Note: the PDK is modified. The flow below ran on IHP SG13G2 with a modified .lib file, in which the cells' delays, pin capacitances and power were randomly rescaled. The results are therefore not those of the original IHP SG13G2. The other PDK files (.lef, .gds, wire RC) are unchanged.

`src/rtl/boron_round_ctrl.sv`:
```
// Iterative Boron block cipher engine: one round per cycle, key schedule in lockstep.
// Define BORON_KEY128_EN for the 128-bit key path; the default build uses 80-bit keys.
module boron_round_ctrl #(
   parameter int unsigned NUM_ROUNDS = 25,
`ifdef BORON_KEY128_EN
   localparam int unsigned KEY_W = 128
`else
   localparam int unsigned KEY_W = 80
`endif
) (
   input  logic              clk_i,
   input  logic              rst_ni,
   input  logic              in_valid_i,
   output logic              in_ready_o,
   input  logic [63:0]       data_i,
   input  logic [KEY_W-1:0]  key_i,
   output logic              out_valid_o,
   input  logic              out_ready_i,
   output logic [63:0]       data_o,
   output logic              busy_o,
   output logic [4:0]        round_o
);

   localparam logic [4:0] LAST_RC = 5'(NUM_ROUNDS);

   typedef enum logic [1:0] {
      S_IDLE,
      S_ROUND,
      S_FINAL,
      S_DONE
   } state_e;

   state_e             fsm_q, fsm_d;
   logic [63:0]        state_q, state_d;
   logic [KEY_W-1:0]   key_q, key_d;
   logic [4:0]         rc_q, rc_d;
   logic [63:0]        dout_q, dout_d;

   function automatic logic [3:0] sbox4(input logic [3:0] x);
      logic [3:0] y;
      case (x)
         4'h0: y = 4'hE;
         4'h1: y = 4'h4;
         4'h2: y = 4'hB;
         4'h3: y = 4'h1;
         4'h4: y = 4'h7;
         4'h5: y = 4'h9;
         4'h6: y = 4'hC;
         4'h7: y = 4'hA;
         4'h8: y = 4'hD;
         4'h9: y = 4'h2;
         4'hA: y = 4'h0;
         4'hB: y = 4'hF;
         4'hC: y = 4'h8;
         4'hD: y = 4'h5;
         4'hE: y = 4'h3;
         default: y = 4'h6;
      endcase
      return y;
   endfunction

   function automatic logic [63:0] sbox_layer(input logic [63:0] x);
      logic [63:0] r;
      r = '0;
      for (int i = 0; i < 16; i++) begin
         r[4*i +: 4] = sbox4(x[4*i +: 4]);
      end
      return r;
   endfunction

   function automatic logic [15:0] rotl16(input logic [15:0] w, input int unsigned n);
      logic [31:0] t;
      t = {w, w} << n;
      return t[31:16];
   endfunction

   function automatic logic [63:0] shuf(input logic [63:0] x);
      return {rotl16(x[63:48], 9), rotl16(x[47:32], 7),
              rotl16(x[31:16], 4), rotl16(x[15:0], 1)};
   endfunction

   // Word-level XOR mixing; output words packed in input word order.
   function automatic logic [63:0] mix(input logic [63:0] x);
      logic [15:0] w0, w1, w2, w3;
      w0 = x[15:0];
      w1 = x[31:16];
      w2 = x[47:32];
      w3 = x[63:48];
      return {w3 ^ w2 ^ w0, w2 ^ w0, w3 ^ w1, w3 ^ w1 ^ w0};
   endfunction

   function automatic logic [KEY_W-1:0] upd(input logic [KEY_W-1:0] k,
                                            input logic [4:0]       rc);
      logic [KEY_W-1:0] r;
      r = {k[KEY_W-14:0], k[KEY_W-1:KEY_W-13]};
      r[3:0] = sbox4(r[3:0]);
`ifdef BORON_KEY128_EN
      r[7:4] = sbox4(r[7:4]);
`endif
      r[63:59] = r[63:59] ^ rc;
      return r;
   endfunction

   always_comb begin
      fsm_d   = fsm_q;
      state_d = state_q;
      key_d   = key_q;
      rc_d    = rc_q;
      dout_d  = dout_q;
      case (fsm_q)
         S_IDLE: begin
            if (in_valid_i) begin
               state_d = data_i;
               key_d   = key_i;
               rc_d    = 5'd1;
               fsm_d   = S_ROUND;
            end
         end
         S_ROUND: begin
            state_d = mix(shuf(sbox_layer(state_q ^ key_q[63:0])));
            key_d   = upd(key_q, rc_q);
            // The last round keeps rc so round_o holds NUM_ROUNDS until DONE is left.
            if (rc_q == LAST_RC) begin
               fsm_d = S_FINAL;
            end else begin
               rc_d = rc_q + 5'd1;
            end
         end
         S_FINAL: begin
            dout_d = state_q ^ key_q[63:0];
            fsm_d  = S_DONE;
         end
         default: begin
            if (out_ready_i) begin
               rc_d  = 5'd0;
               fsm_d = S_IDLE;
            end
         end
      endcase
   end

   always_ff @(posedge clk_i or negedge rst_ni) begin
      if (!rst_ni) begin
         fsm_q   <= S_IDLE;
         state_q <= '0;
         key_q   <= '0;
         rc_q    <= '0;
         dout_q  <= '0;
      end else begin
         fsm_q   <= fsm_d;
         state_q <= state_d;
         key_q   <= key_d;
         rc_q    <= rc_d;
         dout_q  <= dout_d;
      end
   end

   assign in_ready_o  = (fsm_q == S_IDLE);
   assign out_valid_o = (fsm_q == S_DONE);
   assign busy_o      = (fsm_q == S_ROUND) || (fsm_q == S_FINAL);
   assign round_o     = rc_q;
   assign data_o      = dout_q;

endmodule

```
`config.mk`:
```
export PLATFORM = ihp-sg13g2
export DESIGN_NAME = boron_round_ctrl
export DESIGN_NICKNAME = d
export VERILOG_FILES = /design/src/rtl/boron_round_ctrl.sv
export SDC_FILE = /design/constraint.sdc
export NUM_CORES = 1
export LEC_CHECK = 0
export ABC_AREA = 1
export ABC_CLOCK_PERIOD_IN_PS = 1600
export BUFFER_PORTS_ARGS = -buffer_cell sg13g2_buf_2
export CAP_MARGIN = 20
export CORE_MARGIN = 20
export CORE_UTILIZATION = 55
export DETAILED_ROUTE_END_ITERATION = 7
export LIB_FILES = /design/modified/sg13g2_stdcell_typ_1p20V_25C.lib
export PLACE_DENSITY_LB_ADDON = 0.05
export SLEW_MARGIN = 20
export SYNTH_ARGS = -nofsm -noshare
export SYNTH_HDL_FRONTEND = slang
export SYNTH_SLANG_ARGS = --single-unit
```
`constraint.sdc`:
```
create_clock -name clk_i -period 1.6 [get_ports clk_i]
set_input_delay 0.24 -clock clk_i [delete_from_list [all_inputs] [get_ports clk_i]]
set_output_delay 0.24 -clock clk_i [all_outputs]
set_load 0.005 [all_outputs]
```
`ihp-sg13g2_excerpts/config.mk`:
```
# Some lines of ihp-sg13g2/config.mk
# A value set with ?= is a default, which the design's own settings replace.
export DONT_USE_CELLS += \
sg13g2_lgcp_1 \
sg13g2_sighold \
sg13g2_slgcp_1 \
sg13g2_dfrbp_2
export MIN_ROUTING_LAYER    ?= Metal2
export MAX_ROUTING_LAYER    ?= Metal5
```
`ihp-sg13g2_excerpts/tech.lef`:
```
# Some lines of ihp-sg13g2/lef/sg13g2_tech.lef
LAYER Metal2
  TYPE ROUTING ;
  DIRECTION VERTICAL ;
  PITCH 0.48 ;
  WIDTH 0.20 ;
END Metal2
LAYER Metal3
  TYPE ROUTING ;
  DIRECTION HORIZONTAL ;
  PITCH 0.42 ;
  WIDTH 0.20 ;
END Metal3
LAYER Metal4
  TYPE ROUTING ;
  DIRECTION VERTICAL ;
  PITCH 0.48 ;
  WIDTH 0.20 ;
END Metal4
LAYER Metal5
  TYPE ROUTING ;
  DIRECTION HORIZONTAL ;
  PITCH 0.42 ;
  WIDTH 0.20 ;
END Metal5
# Some lines of ihp-sg13g2/lef/sg13g2_stdcell.lef
SITE CoreSite
  CLASS CORE ;
  SIZE 0.48 BY 3.78 ;
END CoreSite
```
`ihp-sg13g2_excerpts/setRC.tcl`:
```
# Some lines of ihp-sg13g2/setRC.tcl
# Resistance in kohm and capacitance in pF, per um of wire. Final timing uses extracted values instead.
set_layer_rc -layer Metal2 -resistance 2.53519E-03 -capacitance 1.69121E-04
set_layer_rc -layer Metal3 -resistance 1.54329E-03 -capacitance 1.82832E-04
set_layer_rc -layer Metal4 -resistance 6.31424E-04 -capacitance 1.66454E-04
set_layer_rc -layer Metal5 -resistance 6.84051E-04 -capacitance 8.57431E-05
set_wire_rc -signal -resistance 2.07259E-03 -capacitance 1.73072E-04
set_wire_rc -clock -resistance 2.48603E-03 -capacitance 1.44812E-04
```
`ihp-sg13g2_excerpts/modified/cells.lib`:
```
/* Modified .lib (not the original IHP SG13G2 values) */
/* Excerpt of the modified library that the flow read. Cells: for some kinds of gate, the type with
   the most instances after synthesis of run 1. Some cells of the worst setup path after layout of
   run 1 are included. Some of that path's arcs have their delay table, with only the index points
   near the path's slews and loads. Of an arc's conditions, only those that set its delay on the
   path are kept. The other tables are samples, cut to their first index points. Everything else is
   left out. */
/* /design/modified/sg13g2_stdcell_typ_1p20V_25C.lib (modified) */
library (sg13g2_stdcell_typ_1p20V_25C) {
  delay_model : table_lookup;
  capacitive_load_unit (1,pf);
  leakage_power_unit : "1pW";
  time_unit : "1ns";
  voltage_unit : "1V";
  input_threshold_pct_fall : 50;
  input_threshold_pct_rise : 50;
  nom_voltage : 1.2;
  output_threshold_pct_fall : 50;
  output_threshold_pct_rise : 50;
  slew_lower_threshold_pct_fall : 20;
  slew_lower_threshold_pct_rise : 20;
  slew_upper_threshold_pct_fall : 80;
  slew_upper_threshold_pct_rise : 80;
  power_lut_template (POWER_7x7ds1) {
    variable_1 : input_transition_time;
    variable_2 : total_output_net_capacitance;
  }
  lu_table_template (TIMING_DELAY_7x7ds1) {
    variable_1 : input_net_transition;
    variable_2 : total_output_net_capacitance;
  }
  power_lut_template (passive_POWER_7x1ds1) {
    variable_1 : input_transition_time;
  }
  cell (sg13g2_a21oi_1) {
    area : 9.072;
    cell_leakage_power : 82.4234;
    pin (Y) {
      direction : "output";
      function : "!((A1*A2)+B1)";
      timing () {
        related_pin : "A1";
        timing_sense : negative_unate;
        timing_type : combinational;
        cell_rise (TIMING_DELAY_7x7ds1) {
          index_1 ("0.0186, 0.0966, 0.174");
          index_2 ("0.001, 0.0234, 0.039");
          values ( \
            "0.0417501, 0.159046, 0.239175", \
            "0.0646565, 0.187934, 0.268441", \
            "0.0771956, 0.212222, 0.293753" \
          );
        }
      }
      internal_power () {
        related_pin : "B1";
        rise_power (POWER_7x7ds1) {
          index_1 ("0.0186, 0.0966");
          index_2 ("0.001, 0.0234, 0.039");
          values ( \
            "0.0019843, 0.00238021, 0.00234369", \
            "0.00193171, 0.00216001, 0.00220251" \
          );
        }
      }
    }
    pin (A1) {
      direction : "input";
      capacitance : 0.00310434;
    }
    pin (A2) {
      direction : "input";
      capacitance : 0.00314097;
    }
    pin (B1) {
      direction : "input";
      capacitance : 0.00296464;
    }
  }
  cell (sg13g2_and2_1) {
    area : 9.072;
    cell_leakage_power : 79.8138;
    pin (X) {
      direction : "output";
      function : "(A*B)";
      timing () {
        related_pin : "A";
        timing_sense : positive_unate;
        timing_type : combinational;
        cell_rise (TIMING_DELAY_7x7ds1) {
          index_1 ("0.0186, 0.0966, 0.174");
          index_2 ("0.001, 0.0234, 0.039");
          values ( \
            "0.0755791, 0.153993, 0.203815", \
            "0.112275, 0.191799, 0.241534", \
            "0.136357, 0.216822, 0.266815" \
          );
        }
      }
    }
    pin (A) {
      direction : "input";
      capacitance : 0.00320363;
    }
    pin (B) {
      direction : "input";
      capacitance : 0.00319551;
    }
  }
  cell (sg13g2_buf_1) {
    area : 7.2576;
    cell_leakage_power : 45.23;
    pin (X) {
      direction : "output";
      function : "A";
    }
    pin (A) {
      direction : "input";
      capacitance : 0.00226339;
    }
  }
  cell (sg13g2_buf_2) {
    area : 9.072;
    pin (X) {
      direction : "output";
      function : "A";
      timing () {
        related_pin : "A";
        timing_sense : positive_unate;
        timing_type : combinational;
        cell_rise (TIMING_DELAY_7x7ds1) {
          index_1 ("0.0186, 0.0966, 0.174");
          index_2 ("0.001, 0.0468, 0.078");
          values ( \
            "0.0465367, 0.104748, 0.141073", \
            "0.077612, 0.13672, 0.173005", \
            "0.0977184, 0.158056, 0.194397" \
          );
        }
      }
    }
    pin (A) {
      direction : "input";
      capacitance : 0.00261926;
    }
  }
  cell (sg13g2_dfrbpq_1) {
    area : 48.9888;
    cell_leakage_power : 209.312;
    pin (Q) {
      direction : "output";
      function : "IQ";
      timing () {
        related_pin : "CLK";
        timing_sense : non_unate;
        timing_type : rising_edge;
        cell_rise (TIMING_DELAY_7x7ds1) {
          index_1 ("0.0186, 0.0966");
          index_2 ("0.0234, 0.039");
          values ( \
            "0.221556, 0.264872", \
            "0.259702, 0.303134" \
          );
        }
      }
    }
    pin (CLK) {
      direction : "input";
      capacitance : 0.00362828;
      internal_power () {
        rise_power (passive_POWER_7x1ds1) {
          index_1 ("0.0186, 0.0966, 0.174");
          values ( \
            "0.0104945, 0.0101275, 0.0101526" \
          );
        }
      }
    }
    pin (D) {
      direction : "input";
      capacitance : 0.0018597;
    }
    pin (RESET_B) {
      direction : "input";
      capacitance : 0.00666352;
    }
    ff (IQ,IQN) {
      clear : "RESET_B'";
      clocked_on : "CLK";
      next_state : "D";
    }
  }
  cell (sg13g2_inv_1) {
    area : 5.4432;
    cell_leakage_power : 42.2121;
    pin (Y) {
      direction : "output";
      function : "!(A)";
      timing () {
        related_pin : "A";
        timing_sense : negative_unate;
        timing_type : combinational;
        cell_rise (TIMING_DELAY_7x7ds1) {
          index_1 ("0.0186, 0.0966");
          index_2 ("0.001, 0.0234, 0.039");
          values ( \
            "0.0146009, 0.0602768, 0.0909773", \
            "0.0282817, 0.0904391, 0.122363" \
          );
        }
      }
    }
    pin (A) {
      direction : "input";
      capacitance : 0.0041578;
    }
  }
  cell (sg13g2_mux2_1) {
    area : 18.144;
    cell_leakage_power : 187.218;
    pin (X) {
      direction : "output";
      function : "(!S*A0)+(S*A1)";
      timing () {
        related_pin : "A0";
        timing_sense : positive_unate;
        timing_type : combinational;
        cell_rise (TIMING_DELAY_7x7ds1) {
          index_1 ("0.0186, 0.0966");
          index_2 ("0.001, 0.0234");
          values ( \
            "0.0653205, 0.123709", \
            "0.0946831, 0.153347" \
          );
        }
      }
    }
    pin (A0) {
      direction : "input";
      capacitance : 0.00392058;
    }
    pin (A1) {
      direction : "input";
      capacitance : 0.0040673;
    }
    pin (S) {
      direction : "input";
      capacitance : 0.00712094;
    }
  }
  cell (sg13g2_nand2_1) {
    area : 7.2576;
    cell_leakage_power : 47.1224;
    pin (Y) {
      direction : "output";
      function : "!(A*B)";
      timing () {
        related_pin : "A";
        timing_sense : negative_unate;
        timing_type : combinational;
        cell_fall (TIMING_DELAY_7x7ds1) {
          index_1 ("0.174, 0.3294");
          index_2 ("0.001, 0.0234, 0.039");
          values ( \
            "0.0743232, 0.227354, 0.305315", \
            "0.0941674, 0.290585, 0.382044" \
          );
        }
      }
    }
    pin (A) {
      direction : "input";
      capacitance : 0.00331882;
    }
    pin (B) {
      direction : "input";
      capacitance : 0.00342484;
    }
  }
  cell (sg13g2_nor2_1) {
    area : 7.2576;
    cell_leakage_power : 39.8033;
    pin (Y) {
      direction : "output";
      function : "!(A+B)";
      timing () {
        related_pin : "A";
        timing_sense : negative_unate;
        timing_type : combinational;
        cell_rise (TIMING_DELAY_7x7ds1) {
          index_1 ("0.0186, 0.0966, 0.174");
          index_2 ("0.001, 0.0234");
          values ( \
            "0.0465622, 0.191938", \
            "0.0728278, 0.226484", \
            "0.0870995, 0.256628" \
          );
        }
      }
      internal_power () {
        related_pin : "B";
        rise_power (POWER_7x7ds1) {
          index_1 ("0.0186, 0.0966, 0.174");
          index_2 ("0.001, 0.0234");
          values ( \
            "0.00130969, 0.00155465", \
            "0.00126078, 0.00140614", \
            "0.00135113, 0.00139317" \
          );
        }
      }
    }
    pin (A) {
      direction : "input";
      capacitance : 0.0035576;
    }
    pin (B) {
      direction : "input";
      capacitance : 0.0034153;
    }
  }
  cell (sg13g2_o21ai_1) {
    area : 9.072;
    cell_leakage_power : 92.4472;
    pin (Y) {
      direction : "output";
      function : "!((A1+A2)*B1)";
      timing () {
        related_pin : "A1";
        timing_sense : negative_unate;
        timing_type : combinational;
        cell_rise (TIMING_DELAY_7x7ds1) {
          index_1 ("0.0186, 0.0966");
          index_2 ("0.001, 0.0234");
          values ( \
            "0.0695152, 0.232572", \
            "0.0991622, 0.266273" \
          );
        }
      }
    }
    pin (A1) {
      direction : "input";
      capacitance : 0.00387728;
    }
    pin (A2) {
      direction : "input";
      capacitance : 0.00384169;
    }
    pin (B1) {
      direction : "input";
      capacitance : 0.00369107;
    }
  }
  cell (sg13g2_or2_1) {
    area : 9.072;
    cell_leakage_power : 49.4048;
    pin (X) {
      direction : "output";
      function : "(A+B)";
      timing () {
        related_pin : "B";
        timing_sense : positive_unate;
        timing_type : combinational;
        cell_rise (TIMING_DELAY_7x7ds1) {
          index_1 ("0.0186, 0.0966");
          index_2 ("0.001, 0.0234");
          values ( \
            "0.0417526, 0.0942528", \
            "0.0690917, 0.12215" \
          );
        }
      }
    }
    pin (A) {
      direction : "input";
      capacitance : 0.00362906;
    }
    pin (B) {
      direction : "input";
      capacitance : 0.00337677;
    }
  }
  cell (sg13g2_xnor2_1) {
    area : 14.5152;
    cell_leakage_power : 111.017;
    pin (Y) {
      direction : "output";
      function : "!(A^B)";
    }
    pin (A) {
      direction : "input";
      capacitance : 0.00652128;
    }
    pin (B) {
      direction : "input";
      capacitance : 0.00590244;
    }
  }
  cell (sg13g2_xor2_1) {
    area : 14.5152;
    pin (X) {
      direction : "output";
      function : "(A^B)";
      timing () {
        related_pin : "B";
        timing_sense : positive_unate;
        timing_type : combinational;
        when : "!A";
        cell_rise (TIMING_DELAY_7x7ds1) {
          index_1 ("0.0186, 0.0966, 0.174, 0.3294");
          index_2 ("0.001, 0.0234");
          values ( \
            "0.0830933, 0.225715", \
            "0.117855, 0.262888", \
            "0.141489, 0.286606", \
            "0.176383, 0.321857" \
          );
        }
      }
    }
    pin (A) {
      direction : "input";
      capacitance : 0.00666451;
    }
    pin (B) {
      direction : "input";
      capacitance : 0.00595731;
    }
  }
}
```
The following results are with the modified .lib, not the original.
== Word-level counts from Yosys, hierarchy flattened ==
Memory sizes are Yosys's and may differ from the RTL's.
Index checks and enable logic that the tools add are counted.
Widths: inputs -> output; s select.
Storage, ports and cells
  memories: 17
  register bits after elaboration: 215
  bits in read-only memories: 1088
  word-level logic and storage cells: 74
Memories
  (name not given): depth 16, bits a word 4, read ports 1, clocked after memory_dff 0, write ports 0, line 41  | case (x)
  (name not given): depth 16, bits a word 4, read ports 1, clocked after memory_dff 0, write ports 0, line 41
  (name not given): depth 16, bits a word 4, read ports 1, clocked after memory_dff 0, write ports 0, line 41
  (name not given): depth 16, bits a word 4, read ports 1, clocked after memory_dff 0, write ports 0, line 41
  (name not given): depth 16, bits a word 4, read ports 1, clocked after memory_dff 0, write ports 0, line 41
  (name not given): depth 16, bits a word 4, read ports 1, clocked after memory_dff 0, write ports 0, line 41
  11 more memories
Cells by class
  reduce and logical (&&, ||, !) cells: 8
  mux-type cells: 28
  $add $sub $neg: 1
  bitwise gates (word level): 8
  equality and inequality tests: 7
Operator list (count)
  $pmux 80 s2: 1
  $pmux 64 s2: 1
  $mux 80: 1
  $xor 16x16->16: 5
  $mux 4: 16
  $mux 64: 1
  $xor 64x64->64: 1
  $mux 5: 3
  $pmux 5 s3: 1
  $mux 2: 3
  $ne 2x2->1 const B: 3
  $pmux 2 s3: 1
  $add 5x1->5 const B: 1
  $eq 5x5->1 const B: 1
  $xor 5x5->5: 1
  $eq 2x2->1 const B: 2
  $reduce_and 4->1: 1
  $reduce_bool 4->1: 1
  $reduce_and 3->1: 1
  $reduce_bool 3->1: 1
  $eq 2x1->1 const B: 1
  $logic_not 2->1: 1
  $reduce_and 2->1: 1
  $reduce_bool 2->1: 1
  other kinds (2): 2

== Longest topological paths before layout ==
Gate-level depths: netlist of run 1.
An unclocked memory read counts as a cell.
  depth in word-level cells: 6
  mapped depth: 14
  mapped depth without buffers: 14

== Least setup slack after synthesis of run 1 ==
Ideal clock, no wire load.
  path kind: register to register
  start: register key_q[14]
  end: register state_q[48]
  stages on the path, launching flop included: 10
  setup slack: 0.296 ns
  period minus slack after synthesis: 1.304 ns
  buffers on the path: 0
  data required time: 1.485 ns
  data arrival time: 1.189 ns
  cell sequence: dfrbpq_1 -> xor2_1 -> nand2_2 -> o21ai_1 -> nand3_1 -> nand2_1 -> o21ai_1 -> or2_1 -> a21oi_2 -> inv_1
Between the ends
  word-level cells in the longest chain between the ends: 5
Ends and longest elaborated chain
  start, declared: line 35  | logic [KEY_W-1:0] key_q, key_d;
  start signal, assigned: line 152  | key_q <= key_d;
  $xor 64x64->64: line 120  | state_d = mix(shuf(sbox_layer(state_q ^ key_q[63:0])));
  $mem_v2 16x4
  $mux 4: line 110  | case (fsm_q)
  $xor 16x16->16: line 89  | return {w3 ^ w2 ^ w0, w2 ^ w0, w3 ^ w1, w3 ^ w1 ^ w0};
  $pmux 64 s2: line 110
  end signal, assigned: line 151  | state_q <= state_d;
  end, declared: line 34  | logic [63:0] state_q, state_d;
Every way passes these cells. The select of a mux whose other input is x is not followed.
A chain may end at the register's enable or synchronous reset.

== Worst setup path in the final report of run 1 ==
  start: register key_q[2]
  end: register state_q[51]
Same word-level chain as after synthesis.

== Cells and area after synthesis of run 1, for the excerpt's cell types ==
Cells by type
  a21oi_1: count 457, area 4145.9 um^2
  nor2_1: count 221, area 1603.9 um^2
  dfrbpq_1: count 215, area 10532.6 um^2
  inv_1: count 197, area 1072.3 um^2
  nand2_1: count 191, area 1386.2 um^2
  o21ai_1: count 90, area 816.5 um^2
  xnor2_1: count 86, area 1248.3 um^2
  buf_1: count 75, area 544.3 um^2
  xor2_1: count 40, area 580.6 um^2
  or2_1: count 16, area 145.2 um^2
  buf_2: count 3, area 27.2 um^2
  and2_1: count 2, area 18.1 um^2
  mux2_1: count 1, area 18.1 um^2
  types not in the excerpt (15): count 181, area 1799.5 um^2
  total: count 1775, area 23938.8 um^2

== Worst setup path after layout of run 1, arc by arc ==
Extracted parasitics: loads include the wires, and delays are computed at the effective capacitance, not at the whole load.
Start of the path
  path kind: register to register
  launch clock arrival: 0.2410 ns
Arcs
  dfrbpq_1: timing arc CLK->Q, edges rise->rise, wire delay to the input 0.0000 ns, slew at the input 0.0222 ns, output load 0.0384 pF, cell delay 0.2647 ns
  xor2_1: timing arc B->X, edges rise->rise, wire delay to the input 0.0009 ns, slew at the input 0.1610 ns, output load 0.0184 pF, cell delay 0.2504 ns
  nand2_1: timing arc A->Y, edges rise->fall, wire delay to the input 0.0003 ns, slew at the input 0.1962 ns, output load 0.0130 pF, cell delay 0.1623 ns
  a21oi_1: timing arc A1->Y, edges fall->rise, wire delay to the input 0.0002 ns, slew at the input 0.1284 ns, output load 0.0096 pF, cell delay 0.1187 ns
  xnor2_1: timing arc A->Y, edges rise->rise, wire delay to the input 0.0001 ns, slew at the input 0.0964 ns, output load 0.0047 pF, cell delay 0.1278 ns
  buf_2: timing arc A->X, edges rise->rise, wire delay to the input 0.0000 ns, slew at the input 0.0996 ns, output load 0.0301 pF, cell delay 0.1154 ns
  xnor2_1: timing arc A->Y, edges rise->rise, wire delay to the input 0.0011 ns, slew at the input 0.0598 ns, output load 0.0037 pF, cell delay 0.1083 ns
  buf_2: timing arc A->X, edges rise->rise, wire delay to the input 0.0000 ns, slew at the input 0.0813 ns, output load 0.0145 pF, cell delay 0.0889 ns
  or2_1: timing arc B->X, edges rise->rise, wire delay to the input 0.0001 ns, slew at the input 0.0348 ns, output load 0.0087 pF, cell delay 0.0654 ns
  nand2_1: timing arc B->Y, edges rise->fall, wire delay to the input 0.0001 ns, slew at the input 0.0357 ns, output load 0.0077 pF, cell delay 0.0782 ns
  a21oi_1: timing arc A1->Y, edges fall->rise, wire delay to the input 0.0001 ns, slew at the input 0.0713 ns, output load 0.0032 pF, cell delay 0.0693 ns
At the end point
  data arrival time: 1.6934 ns
  data required time: 1.7231 ns
  setup slack: 0.0296 ns

The following results are with the modified .lib, not the original.
==> results of run 1 <==
routing by layer:
metal   up-vias  global-route usage (%)  wire length [um]  share of wire (%)
Metal4        2                   0.901              4100                6.2
Metal3      539                    22.7             30500                 46
Metal1     7006                       -                 -                  -
Metal5        -                       0                 6             0.0091
Metal2     6337                    31.9             31400                 48
per-stage QoR:
step                utilization [%]  setup TNS, ns  std cells  worst slack (ns)  instance area [sq um]
floorplan                         -              0       1775             0.296                  23900
global placement               65.0        -0.0148       2207           -0.0148                  27600
detailed placement             65.0         -0.127       2209           -0.0345                  27600
CTS                            68.4              0       2247          0.000289                  29100
global route                   69.6         -0.232       2309           -0.0645                  29600
finish                         69.6              0       2309            0.0296                  29600
final cells by class:
type                            count  area (sq um)  area share [%]
Inverter                          197          1070            3.62
Timing Repair Buffer              583          4900            16.6
Multi-Input combinational cell   1280         11700            39.5
Sequential cell                   215         10500            35.6
Clock buffer                       34          1400            4.74
how the worst max path moves through the flow:
stage	endpoint	start
floorplan	state_q[48]$_DFFE_PN0P_	key_q[14]$_DFFE_PN0P_
global placement	state_q[7]$_DFFE_PN0P_	key_q[63]$_DFFE_PN0P_
detailed placement	state_q[7]$_DFFE_PN0P_	key_q[63]$_DFFE_PN0P_
CTS	state_q[9]$_DFFE_PN0P_	key_q[49]$_DFFE_PN0P_
global route	state_q[51]$_DFFE_PN0P_	key_q[2]$_DFFE_PN0P_
finish	state_q[51]$_DFFE_PN0P_	key_q[2]$_DFFE_PN0P_
cells by family (layout without fill, tap and decap cells):
kind of cell / count (synthesis) / in the layout
simple gates: 585 / 585
flops: 215 / 215
xor+xnor: 126 / 126
compound gates: 568 / 568
buf+inv: 280 / 814
mux: 1 / 1
state kept, by name, indices dropped and copies added, names as in the netlist:
register,cells
round_o,5
state_q,64
fsm_q,2
data_o,64
key_q,80
worst min-delay path, stage by stage:
cell and delay (ns):
buf_2 0.04, nor2_1 0.04, a21oi_1 0.05, inv_1 0.03
cell usage after synthesis:
cell           count
nor2b_1          109
nand2_2            6
nand2b_2           1
nor2_1           221
dfrbpq_1         215
or2_1             16
o21ai_1           90
nand2b_1          13
a21oi_1          457
buf_8              3
buf_1             75
nor2_2             7
nand3_1           15
a21o_1             2
buf_4              1
buf_2              3
nand3b_1           1
inv_1            197
a22oi_1           11
mux2_1             1
nor3_1             3
a21oi_2            7
xor2_1            40
nand2_1          191
dlygate4sd2_1      1
xnor2_1           86
a221oi_1           1
and2_1             2
timing repair:
| action | in CTS | in global routing |
|---|---|---|
| setup buffers | 4 | 62 |
| endpoints found under the setup margin | 6 | 50 |
| pin swaps | 2 | 45 |
| gates resized for setup | 0 | 16 |
cell usage in the layout (no fill, tap or decap), drive strengths merged:
cell    netlist  layout
nor3          3       3
o21ai        90      90
nor2b       109     109
xor2         40      40
and2          2       2
nand3b        1       1
buf          82     617
a22oi        11      11
inv         197     197
xnor2        86      86
nand2       197     197
nor2        228     228
a21oi       464     464
a221oi        1       1
a21o          2       2
dfrbpq      215     215
mux2          1       1
or2          16      16
nand2b       14      14
nand3        15      15
==> impl_metrics.env, run 1 <==
export IMPL_outcome="completed"
export IMPL_numPortBuffers=219
export IMPL_finalNetCount=2457
export IMPL_die_area_sq_um=61800
export IMPL_reg2reg_slack_ns=0.03
export IMPL_ys_top_cells_by_area="dfrbpq_1 44%, a21oi_1 17%, nor2_1 6.7%"
export IMPL_cap_viol_max_count=0
export IMPL_cts_sinks=215
export IMPL_vias_per_cell=6.01
export IMPL_ys_seq_area_share_pct=44.0
export IMPL_drv_fanout=0
export IMPL_ctsHoldBuffers=0
export IMPL_crit_cells=10
export IMPL_period_share_pct=98.1
export IMPL_die_x_um=249
export IMPL_grt_pass1_wl_um=95000
export IMPL_cts_tree="done"
export IMPL_ys_types=28
export IMPL_ant_nets=0
export IMPL_arrival_ns=1.69
export IMPL_synth_xor_area_share_pct=7.64
export IMPL_hold_depth=4
export IMPL_ios=220
export IMPL_synth_top_area_share_pct=44.0
export IMPL_relSlewSlack_pct=89.2
export IMPL_synth_simple_gate_area_share_pct=19.2
export IMPL_synth_compound_area_share_pct=21.8
export IMPL_layout_drive_gt1_share_pct=15.5
export IMPL_min_path_type="in -> reg"
export IMPL_finalHoldViolCount=0
export IMPL_critPathSlowestCell="dfrbpq_1"
export IMPL_worst_slew_pin_slew_ns=0.270
export IMPL_holdWs_ns=0.202
export IMPL_path_clk_slew_ns=0.03
export IMPL_cp_end_kind="flip-flop"
export IMPL_fillers=2142
export IMPL_crit_family="XOR/XNOR gates"
export IMPL_syn_inst=1775
export IMPL_cts_buffer_depth=3
export IMPL_clock_skew_ns=0.0117
export IMPL_drt_pre_antenna_iters=5
export IMPL_avgSynthCellArea_sq_um=13.5
export IMPL_drtIter0Drc=940
export IMPL_wl_per_cell_um=28.6
export IMPL_max_stage_delay_ns=0.26
export IMPL_start_util_pct=56.3
export IMPL_cts_buffers=32
export IMPL_syn_to_final_growth_pct=23.7
export IMPL_dp_hpwl_um=54900
export IMPL_synth_largest_area_cell="dfrbpq_1"
export IMPL_worstPathRequired_ns=1.72
export IMPL_ys_warn_count=1
export IMPL_hp_start="out_ready_i"
export IMPL_cts_root_buf="buf_8"
export IMPL_crit_path_start_kind="flip-flop"
export IMPL_fmax_mhz=637
export IMPL_r2r_end="state_q[51]$_DFFE_PN0P_"
export IMPL_diodes=0
export IMPL_synthMuxAreaShare_pct=0.0758
export IMPL_ys_ff_latch=215
export IMPL_grt_overflow_total=0
export IMPL_netlist_area_sq_um=23900
export IMPL_synth_comb_area_leader="compound AO/OA/AOI/OAI gates"
export IMPL_maxSlewViolCount=0
export IMPL_cp_buffers_inverters=2
export IMPL_routabilityCongestion=0.576
export IMPL_synth_nets=1923
export IMPL_drc=0
export IMPL_critPathMaxFanout=4
export IMPL_r2r_start="key_q[2]$_DFFE_PN0P_"
export IMPL_antenna_found_initial=0
export IMPL_r2r_cells=10
export IMPL_grt_max_degree=9
export IMPL_min_to="fsm_q[1]$_DFFE_PN0P_"
export IMPL_taps=0
export IMPL_cp_cell_sequence="xor2_1 > nand2_1 > a21oi_1 > xnor2_1 > buf_2 > xnor2_1 > buf_2 > or2_1 > nand2_1 > a21oi_1"
export IMPL_core_area_sq_um=42500
export IMPL_die_h_um=249
export IMPL_finalCriticalPeriod_ns=1.57
export IMPL_crit_type="reg -> reg"
export IMPL_grt_pass1_vias=13300
export IMPL_clock_latency_ns=0.25
export IMPL_cts_htree_levels=2
export IMPL_vias=13900
export IMPL_finalSetupViolCount=0
export IMPL_wirelength_um=66000
export IMPL_rows=54
export IMPL_grt_util_all_layers_pct=13.6
Power of run 1 is not shown: default switching activity piles up to over one toggle a cycle in this logic, so the estimate is an artifact.
==> run 2: changes to the inputs <==
--- a/config.mk
+++ b/config.mk
@@ -5,7 +5,6 @@
 export SDC_FILE = /design/constraint.sdc
 export NUM_CORES = 1
 export LEC_CHECK = 0
-export ABC_AREA = 1
 export ABC_CLOCK_PERIOD_IN_PS = 1600
 export BUFFER_PORTS_ARGS = -buffer_cell sg13g2_buf_2
 export CAP_MARGIN = 20
@@ -13,7 +12,7 @@
 export CORE_UTILIZATION = 55
 export DETAILED_ROUTE_END_ITERATION = 7
 export LIB_FILES = /design/modified/sg13g2_stdcell_typ_1p20V_25C.lib
-export PLACE_DENSITY_LB_ADDON = 0.05
+export PLACE_DENSITY = 0.79
 export SLEW_MARGIN = 20
 export SYNTH_ARGS = -nofsm -noshare
 export SYNTH_HDL_FRONTEND = slang
The following results are with the modified .lib, not the original.
==> run 2 against run 1 <==
Register-to-register slack better by 0.03 ns. Core utilization grew 1.1 points. Hold slack got worse by 0.010 ns. Largest cell class unchanged. Maximum frequency increased by 1.7%.
==> impl_metrics.env, run 2 <==
export IMPL_outcome="completed"
export IMPL_syn_to_final_growth_pct=26.1
export IMPL_rows=54
export IMPL_cp_buffers_inverters=2
export IMPL_ys_types=30
export IMPL_mostFrequentLayoutCell="buf_1"
export IMPL_finalNetCount=2300
export IMPL_start_util_pct=56.1
export IMPL_finalHoldViolCount=0
export IMPL_relSlewSlack_pct=87.1
export IMPL_synthTopCellsByCount="227 x o21ai_1, 226 x nand2_1, 215 x dfrbpq_1, 148 x xnor2_1, 130 x a21oi_1"
export IMPL_yosysMostFrequentCell="o21ai_1"
export IMPL_ys_top_cells_by_area="dfrbpq_1 44%, xnor2_1 9.1%, o21ai_1 8.7%"
export IMPL_ys_ff_latch=215
export IMPL_drc=0
export IMPL_die_area_sq_um=61400
export IMPL_fillers=1954
export IMPL_cts_buffers=32
export IMPL_clock_skew_ns=0.00568
export IMPL_cts_buffer_depth=3
export IMPL_arrival_ns=1.64
export IMPL_vias=14000
export IMPL_ios=220
export IMPL_vias_per_cell=6.49
export IMPL_cap_viol_max_count=0
export IMPL_critPathSlowestCell="dfrbpq_1"
export IMPL_fin_area_sq_um=29900
export IMPL_routabilityCongestion=0.588
export IMPL_drv_fanout=0
export IMPL_cpMostUsedCell="xnor2_1"
export IMPL_min_path_type="in -> reg"
export IMPL_critPathMaxFanout=5
export IMPL_antenna_found_initial=0
export IMPL_fmax_mhz=648
export IMPL_die_x_um=248
export IMPL_grt_overflow_total=0
export IMPL_ys_warn_count=1
export IMPL_drtIter0Drc=1053
export IMPL_synth_main_ff_cell="dfrbpq_1"
export IMPL_grt_max_degree=9
export IMPL_syn_inst=1543
export IMPL_dp_hpwl_um=55600
export IMPL_clock_latency_ns=0.25
export IMPL_mostFrequentLayoutCells="383 x buf_1, 288 x buf_2, 227 x o21ai_1"
export IMPL_synth_top_area_share_pct=44.4
export IMPL_crit_family="XOR/XNOR gates"
export IMPL_cts_tree="done"
export IMPL_layout_drive_gt1_share_pct=15.7
export IMPL_core_area_sq_um=42300
export IMPL_maxSlewViolCount=0
export IMPL_die_h_um=248
export IMPL_grt_util_all_layers_pct=14.0
export IMPL_synth_largest_area_cell="dfrbpq_1"
export IMPL_ys_seq_area_share_pct=44.4
export IMPL_regMostFlops="key_q"
export IMPL_diodes=0
export IMPL_path_clk_slew_ns=0.02
export IMPL_synth_nets=1691
export IMPL_wirelength_um=67400
export IMPL_cts_sinks=215
export IMPL_ant_nets=0
export IMPL_netlist_area_sq_um=23700
export IMPL_max_stage_delay_ns=0.26
export IMPL_placed_area_sq_um=28000
export IMPL_taps=0
export IMPL_grt_pass1_vias=13300
export IMPL_worstPathRequired_ns=1.70
export IMPL_cp_cell_sequence="xor2_1 > buf_2 > xnor2_1 > xnor2_1 > xnor2_1 > buf_2 > xnor2_1 > o21ai_1"
export IMPL_finalSetupViolCount=0
export IMPL_cp_end_kind="flip-flop"
export IMPL_avgSynthCellArea_sq_um=15.4
export IMPL_largest_register_ffs=80
export IMPL_ctsHoldBuffers=0
export IMPL_wl_per_cell_um=31.3
export IMPL_worst_slew_pin_slew_ns=0.323
export IMPL_crit_path_start_kind="flip-flop"
export IMPL_numPortBuffers=219
export IMPL_crit_type="reg -> reg"
export IMPL_drt_pre_antenna_iters=5
export IMPL_tns_ns=0
export IMPL_cts_htree_levels=2
export IMPL_cts_root_buf="buf_8"
export IMPL_grt_pass1_wl_um=98300
export IMPL_finalCriticalPeriod_ns=1.54
export IMPL_period_share_pct=96.5
-- run 2: cell count changes after synthesis, sizes merged, moves of 30 or more --
cell    previous run  this run
nor2             228        77
xnor2             86       148
inv              197        12
a221oi             1        48
xor2              40        70
a21oi            464       130
nor3               3        42
o21ai             90       227
and2               2        80
nor2b            109         2
-- run 2: metal layers --
metal	GRT usage, %	part of all wire [%]	routed length, um	vias up
Metal5	0	0.23	154	-
Metal4	0.890	8.1	5460	17
Metal3	22.7	45	30400	769
Metal2	33.8	47	31300	6455
Metal1	-	-	-	6726
-- run 2: worst paths after layout --
path | from | end | slack [ns] | depth (start not counted)
worst max-delay path | key_q[58]$_DFFE_PN0P_ | state_q[1]$_DFFE_PN0P_ | 0.06 | 8
worst min-delay path | key_i[5] | key_q[5]$_DFFE_PN0P_ | 0.19 | 3
min in group asynchronous | rst_ni | key_q[46]$_DFFE_PN0P_ | 0.31 | 2
worst max register to register | key_q[58]$_DFFE_PN0P_ | state_q[1]$_DFFE_PN0P_ | 0.06 | 8
worst min register to register | data_o[17]$_DFFE_PN0P_ | data_o[17]$_DFFE_PN0P_ | 0.29 | 2
max in group asynchronous | rst_ni | state_q[7]$_DFFE_PN0P_ | 0.79 | 4
-- run 2: through the flow --
stage	setup WS (ns)	std cells	hold slack [ns]	utilization, %
floorplan	0.184	1543	0.273	-
global placement	-0.0415	2051	0.283	66.1
detailed placement	-0.131	2051	0.291	66.1
CTS	0.00254	2097	0.175	69.7
global route	-0.0235	2152	0.180	70.7
finish	0.0563	2152	0.192	70.7
-- run 2: kinds of logic after synthesis --
group	count (synthesis)	share of synthesized area, %
flip-flops	215	44.4
buffers and inverters	120	3.71
AO/OA/AOI/OAI	440	18.3
XOR/XNOR	218	13.3
AND/OR/NAND/NOR	528	18.6
multiplexers	22	1.69
-- run 2: area by class of cell --
| cell class | count | area, sq um | share of cell area [%] |
|---|---|---|---|
| sequential | 215 | 10500 | 35.2 |
| multi-input combinational | 1208 | 12300 | 41.2 |
| inverter | 12 | 65.3 | 0.218 |
| clock buffer | 34 | 1400 | 4.68 |
| timing repair buffer | 683 | 5600 | 18.7 |
-- run 2: worst register-to-register path: cells and delay by family (launching register included) --
family	cells	stage delay, ns
AO/OA/AOI/OAI	1	0.15
XOR/XNOR	5	0.79
buffers and inverters	2	0.21
flip-flops	1	0.26
-- run 2: repair_timing --
item | in CTS | in global routing
pin swaps | 7 | 34
setup endpoints to repair | 10 | 30
hold endpoints to repair | 0 | 0
setup buffers | 12 | 55
gates resized for setup | 0 | 9
Power of run 2 is left out for the same reason.
==> run 3: changes to the inputs <==
--- a/config.mk
+++ b/config.mk
@@ -9,10 +9,10 @@
 export BUFFER_PORTS_ARGS = -buffer_cell sg13g2_buf_2
 export CAP_MARGIN = 20
 export CORE_MARGIN = 20
-export CORE_UTILIZATION = 55
+export CORE_UTILIZATION = 50
 export DETAILED_ROUTE_END_ITERATION = 7
 export LIB_FILES = /design/modified/sg13g2_stdcell_typ_1p20V_25C.lib
-export PLACE_DENSITY = 0.79
+export PLACE_DENSITY = 0.72
 export SLEW_MARGIN = 20
 export SYNTH_ARGS = -nofsm -noshare
 export SYNTH_HDL_FRONTEND = slang
The following results are with the modified .lib, not the original.
==> run 3 against run 2 <==
Flip-flop and latch count stayed put. Maximum frequency shrank 2.2%. Non-clock buffer count fell by 1. Die area rose by 8.4%. Register-to-register slack got worse by 0.04 ns. Via count decreased by 1.2%. Critical endpoint is now state_q[62]$_DFFE_PN0P_.
==> impl_metrics.env, run 3 (synthesis results as in run 2) <==
export IMPL_outcome="completed"
export IMPL_worstPathRequired_ns=1.70
export IMPL_cp_end_kind="flip-flop"
export IMPL_crit_family="XOR/XNOR gates"
export IMPL_drt_pre_antenna_iters=6
export IMPL_grt_pass1_vias=13000
export IMPL_crit_type="reg -> reg"
export IMPL_relSlewSlack_pct=85.5
export IMPL_r2r_end="state_q[62]$_DFFE_PN0P_"
export IMPL_drtIter0Drc=993
export IMPL_cp_cell_sequence="xnor2_1 > buf_2 > buf_1 > nor3_1 > a221oi_1 > buf_2 > xnor2_1 > xnor2_1 > o21ai_1"
export IMPL_ant_nets=0
export IMPL_r2r_start="state_q[54]$_DFFE_PN0P_"
export IMPL_layout_drive_gt1_share_pct=16.0
export IMPL_critPathMaxFanout=5
export IMPL_max_stage_delay_ns=0.24
export IMPL_cpMostUsedCell="xnor2_1"
export IMPL_cts_sinks=215
export IMPL_dp_hpwl_um=55900
export IMPL_cp_buffers_inverters=3
export IMPL_routabilityCongestion=0.557
export IMPL_cts_buffers=32
export IMPL_fmax_mhz=633
export IMPL_taps=0
export IMPL_cap_viol_max_count=0
export IMPL_drv_fanout=0
export IMPL_min_path_type="in -> reg"
export IMPL_core_area_sq_um=46000
export IMPL_finalSetupViolCount=0
export IMPL_syn_to_final_growth_pct=26.1
export IMPL_ios=220
export IMPL_vias=13800
export IMPL_wl_per_cell_um=31.7
export IMPL_min_to="key_q[72]$_DFFE_PN0P_"
export IMPL_grt_util_all_layers_pct=13.0
export IMPL_worst_slew_pin_slew_ns=0.363
export IMPL_start_util_pct=51.6
export IMPL_holdWs_ns=0.194
export IMPL_die_area_sq_um=66500
export IMPL_hp_start="key_i[72]"
export IMPL_regMostFlops="key_q"
export IMPL_crit_path_start_kind="flip-flop"
export IMPL_path_clk_slew_ns=0.02
export IMPL_cts_htree_levels=2
export IMPL_rsz0062_at_grt="yes"
export IMPL_grt_pass1_wl_um=97200
export IMPL_grt_max_degree=9
export IMPL_hold_depth=3
export IMPL_period_share_pct=98.7
export IMPL_cts_root_buf="buf_8"
export IMPL_rows=56
export IMPL_largest_register_ffs=80
export IMPL_reg2reg_slack_ns=0.02
export IMPL_drc=0
export IMPL_r2r_cells=9
export IMPL_clock_skew_ns=0.0102
export IMPL_arrival_ns=1.68
export IMPL_cts_buffer_depth=3
export IMPL_finalHoldViolCount=0
export IMPL_maxSlewViolCount=0
export IMPL_antenna_found_initial=0
export IMPL_grt_overflow_total=0
export IMPL_vias_per_cell=6.41
export IMPL_die_h_um=258
export IMPL_numPortBuffers=219
export IMPL_diodes=0
export IMPL_clock_latency_ns=0.25
export IMPL_cts_tree="done"
export IMPL_wirelength_um=68200
export IMPL_finalCriticalPeriod_ns=1.58
export IMPL_mostFrequentLayoutCells="377 x buf_1, 295 x buf_2, 227 x o21ai_1"
export IMPL_die_x_um=258
export IMPL_critPathSlowestCell="dfrbpq_1"
export IMPL_mostFrequentLayoutCell="buf_1"
export IMPL_finalNetCount=2299
-- run 3: cell count changes in the layout (fill, tap and decap cells not counted), sizes merged --
cell	change
buf	-1
-- run 3: worst min-delay path, stage by stage --
cell,delay (ns)
buf_2,0.05
a21oi_1,0.06
o21ai_1,0.06
-- run 3: how the worst max path moves through the flow --
| stage | start | endpoint | slack, ns | cells past startpoint |
|---|---|---|---|---|
| final | state_q[54]$_DFFE_PN0P_ | state_q[62]$_DFFE_PN0P_ | 0.02 | 9 |
| after global routing | state_q[54]$_DFFE_PN0P_ | state_q[62]$_DFFE_PN0P_ | -0.04 | 9 |
| after CTS | key_q[14]$_DFFE_PN0P_ | state_q[63]$_DFFE_PN0P_ | 0.003 | 7 |
| after detailed placement | key_q[11]$_DFFE_PN0P_ | state_q[11]$_DFFE_PN0P_ | -0.09 | 7 |
| after global placement | key_q[18]$_DFFE_PN0P_ | state_q[7]$_DFFE_PN0P_ | -0.02 | 7 |
| after floorplan | key_q[14]$_DFFE_PN0P_ | state_q[14]$_DFFE_PN0P_ | 0.18 | 6 |
-- run 3: metal layers --
| layer | GRT usage [%] | wire length (um) |
|---|---|---|
| Metal2 | 31.6 | 32900 |
| Metal3 | 20.9 | 30500 |
| Metal4 | 0.524 | 4730 |
| Metal5 | 0 | 71 |
-- run 3: repair_timing --
action / in CTS / in global routing
pin swaps: 10 / 61
setup buffers: 14 / 75
endpoints found under the hold margin: 0 / 0
endpoints found under the setup margin: 11 / 40
gates resized for setup: 1 / 11
hold buffers: 0 / 0
-- run 3: area by class of cell --
cell class	instances	area, sq um
repair buffers	682	5600
flip-flops and latches	215	10500
multi-input cells	1208	12300
inverters	12	65.3
fillers	2364	16100
clock buffers	34	1400
-- run 3: per-stage QoR --
| step | instance area [sq um] | std cells | setup TNS, ns | setup slack, ns | util, % |
|---|---|---|---|---|---|
| 3_5_place_dp | 27800 | 2028 | -0.212 | -0.0927 | 60.4 |
| 6_report | 29900 | 2151 | 0 | 0.0212 | 65.1 |
| 4_1_cts | 29300 | 2076 | 0 | 0.00323 | 63.7 |
| 2_1_floorplan | 23700 | 1543 | 0 | 0.184 | - |
| 5_1_grt | 29900 | 2151 | -0.333 | -0.0388 | 65.1 |
| 3_3_place_gp | 27800 | 2028 | -0.0166 | -0.0166 | 60.4 |
Power of run 3 is left out for the same reason.
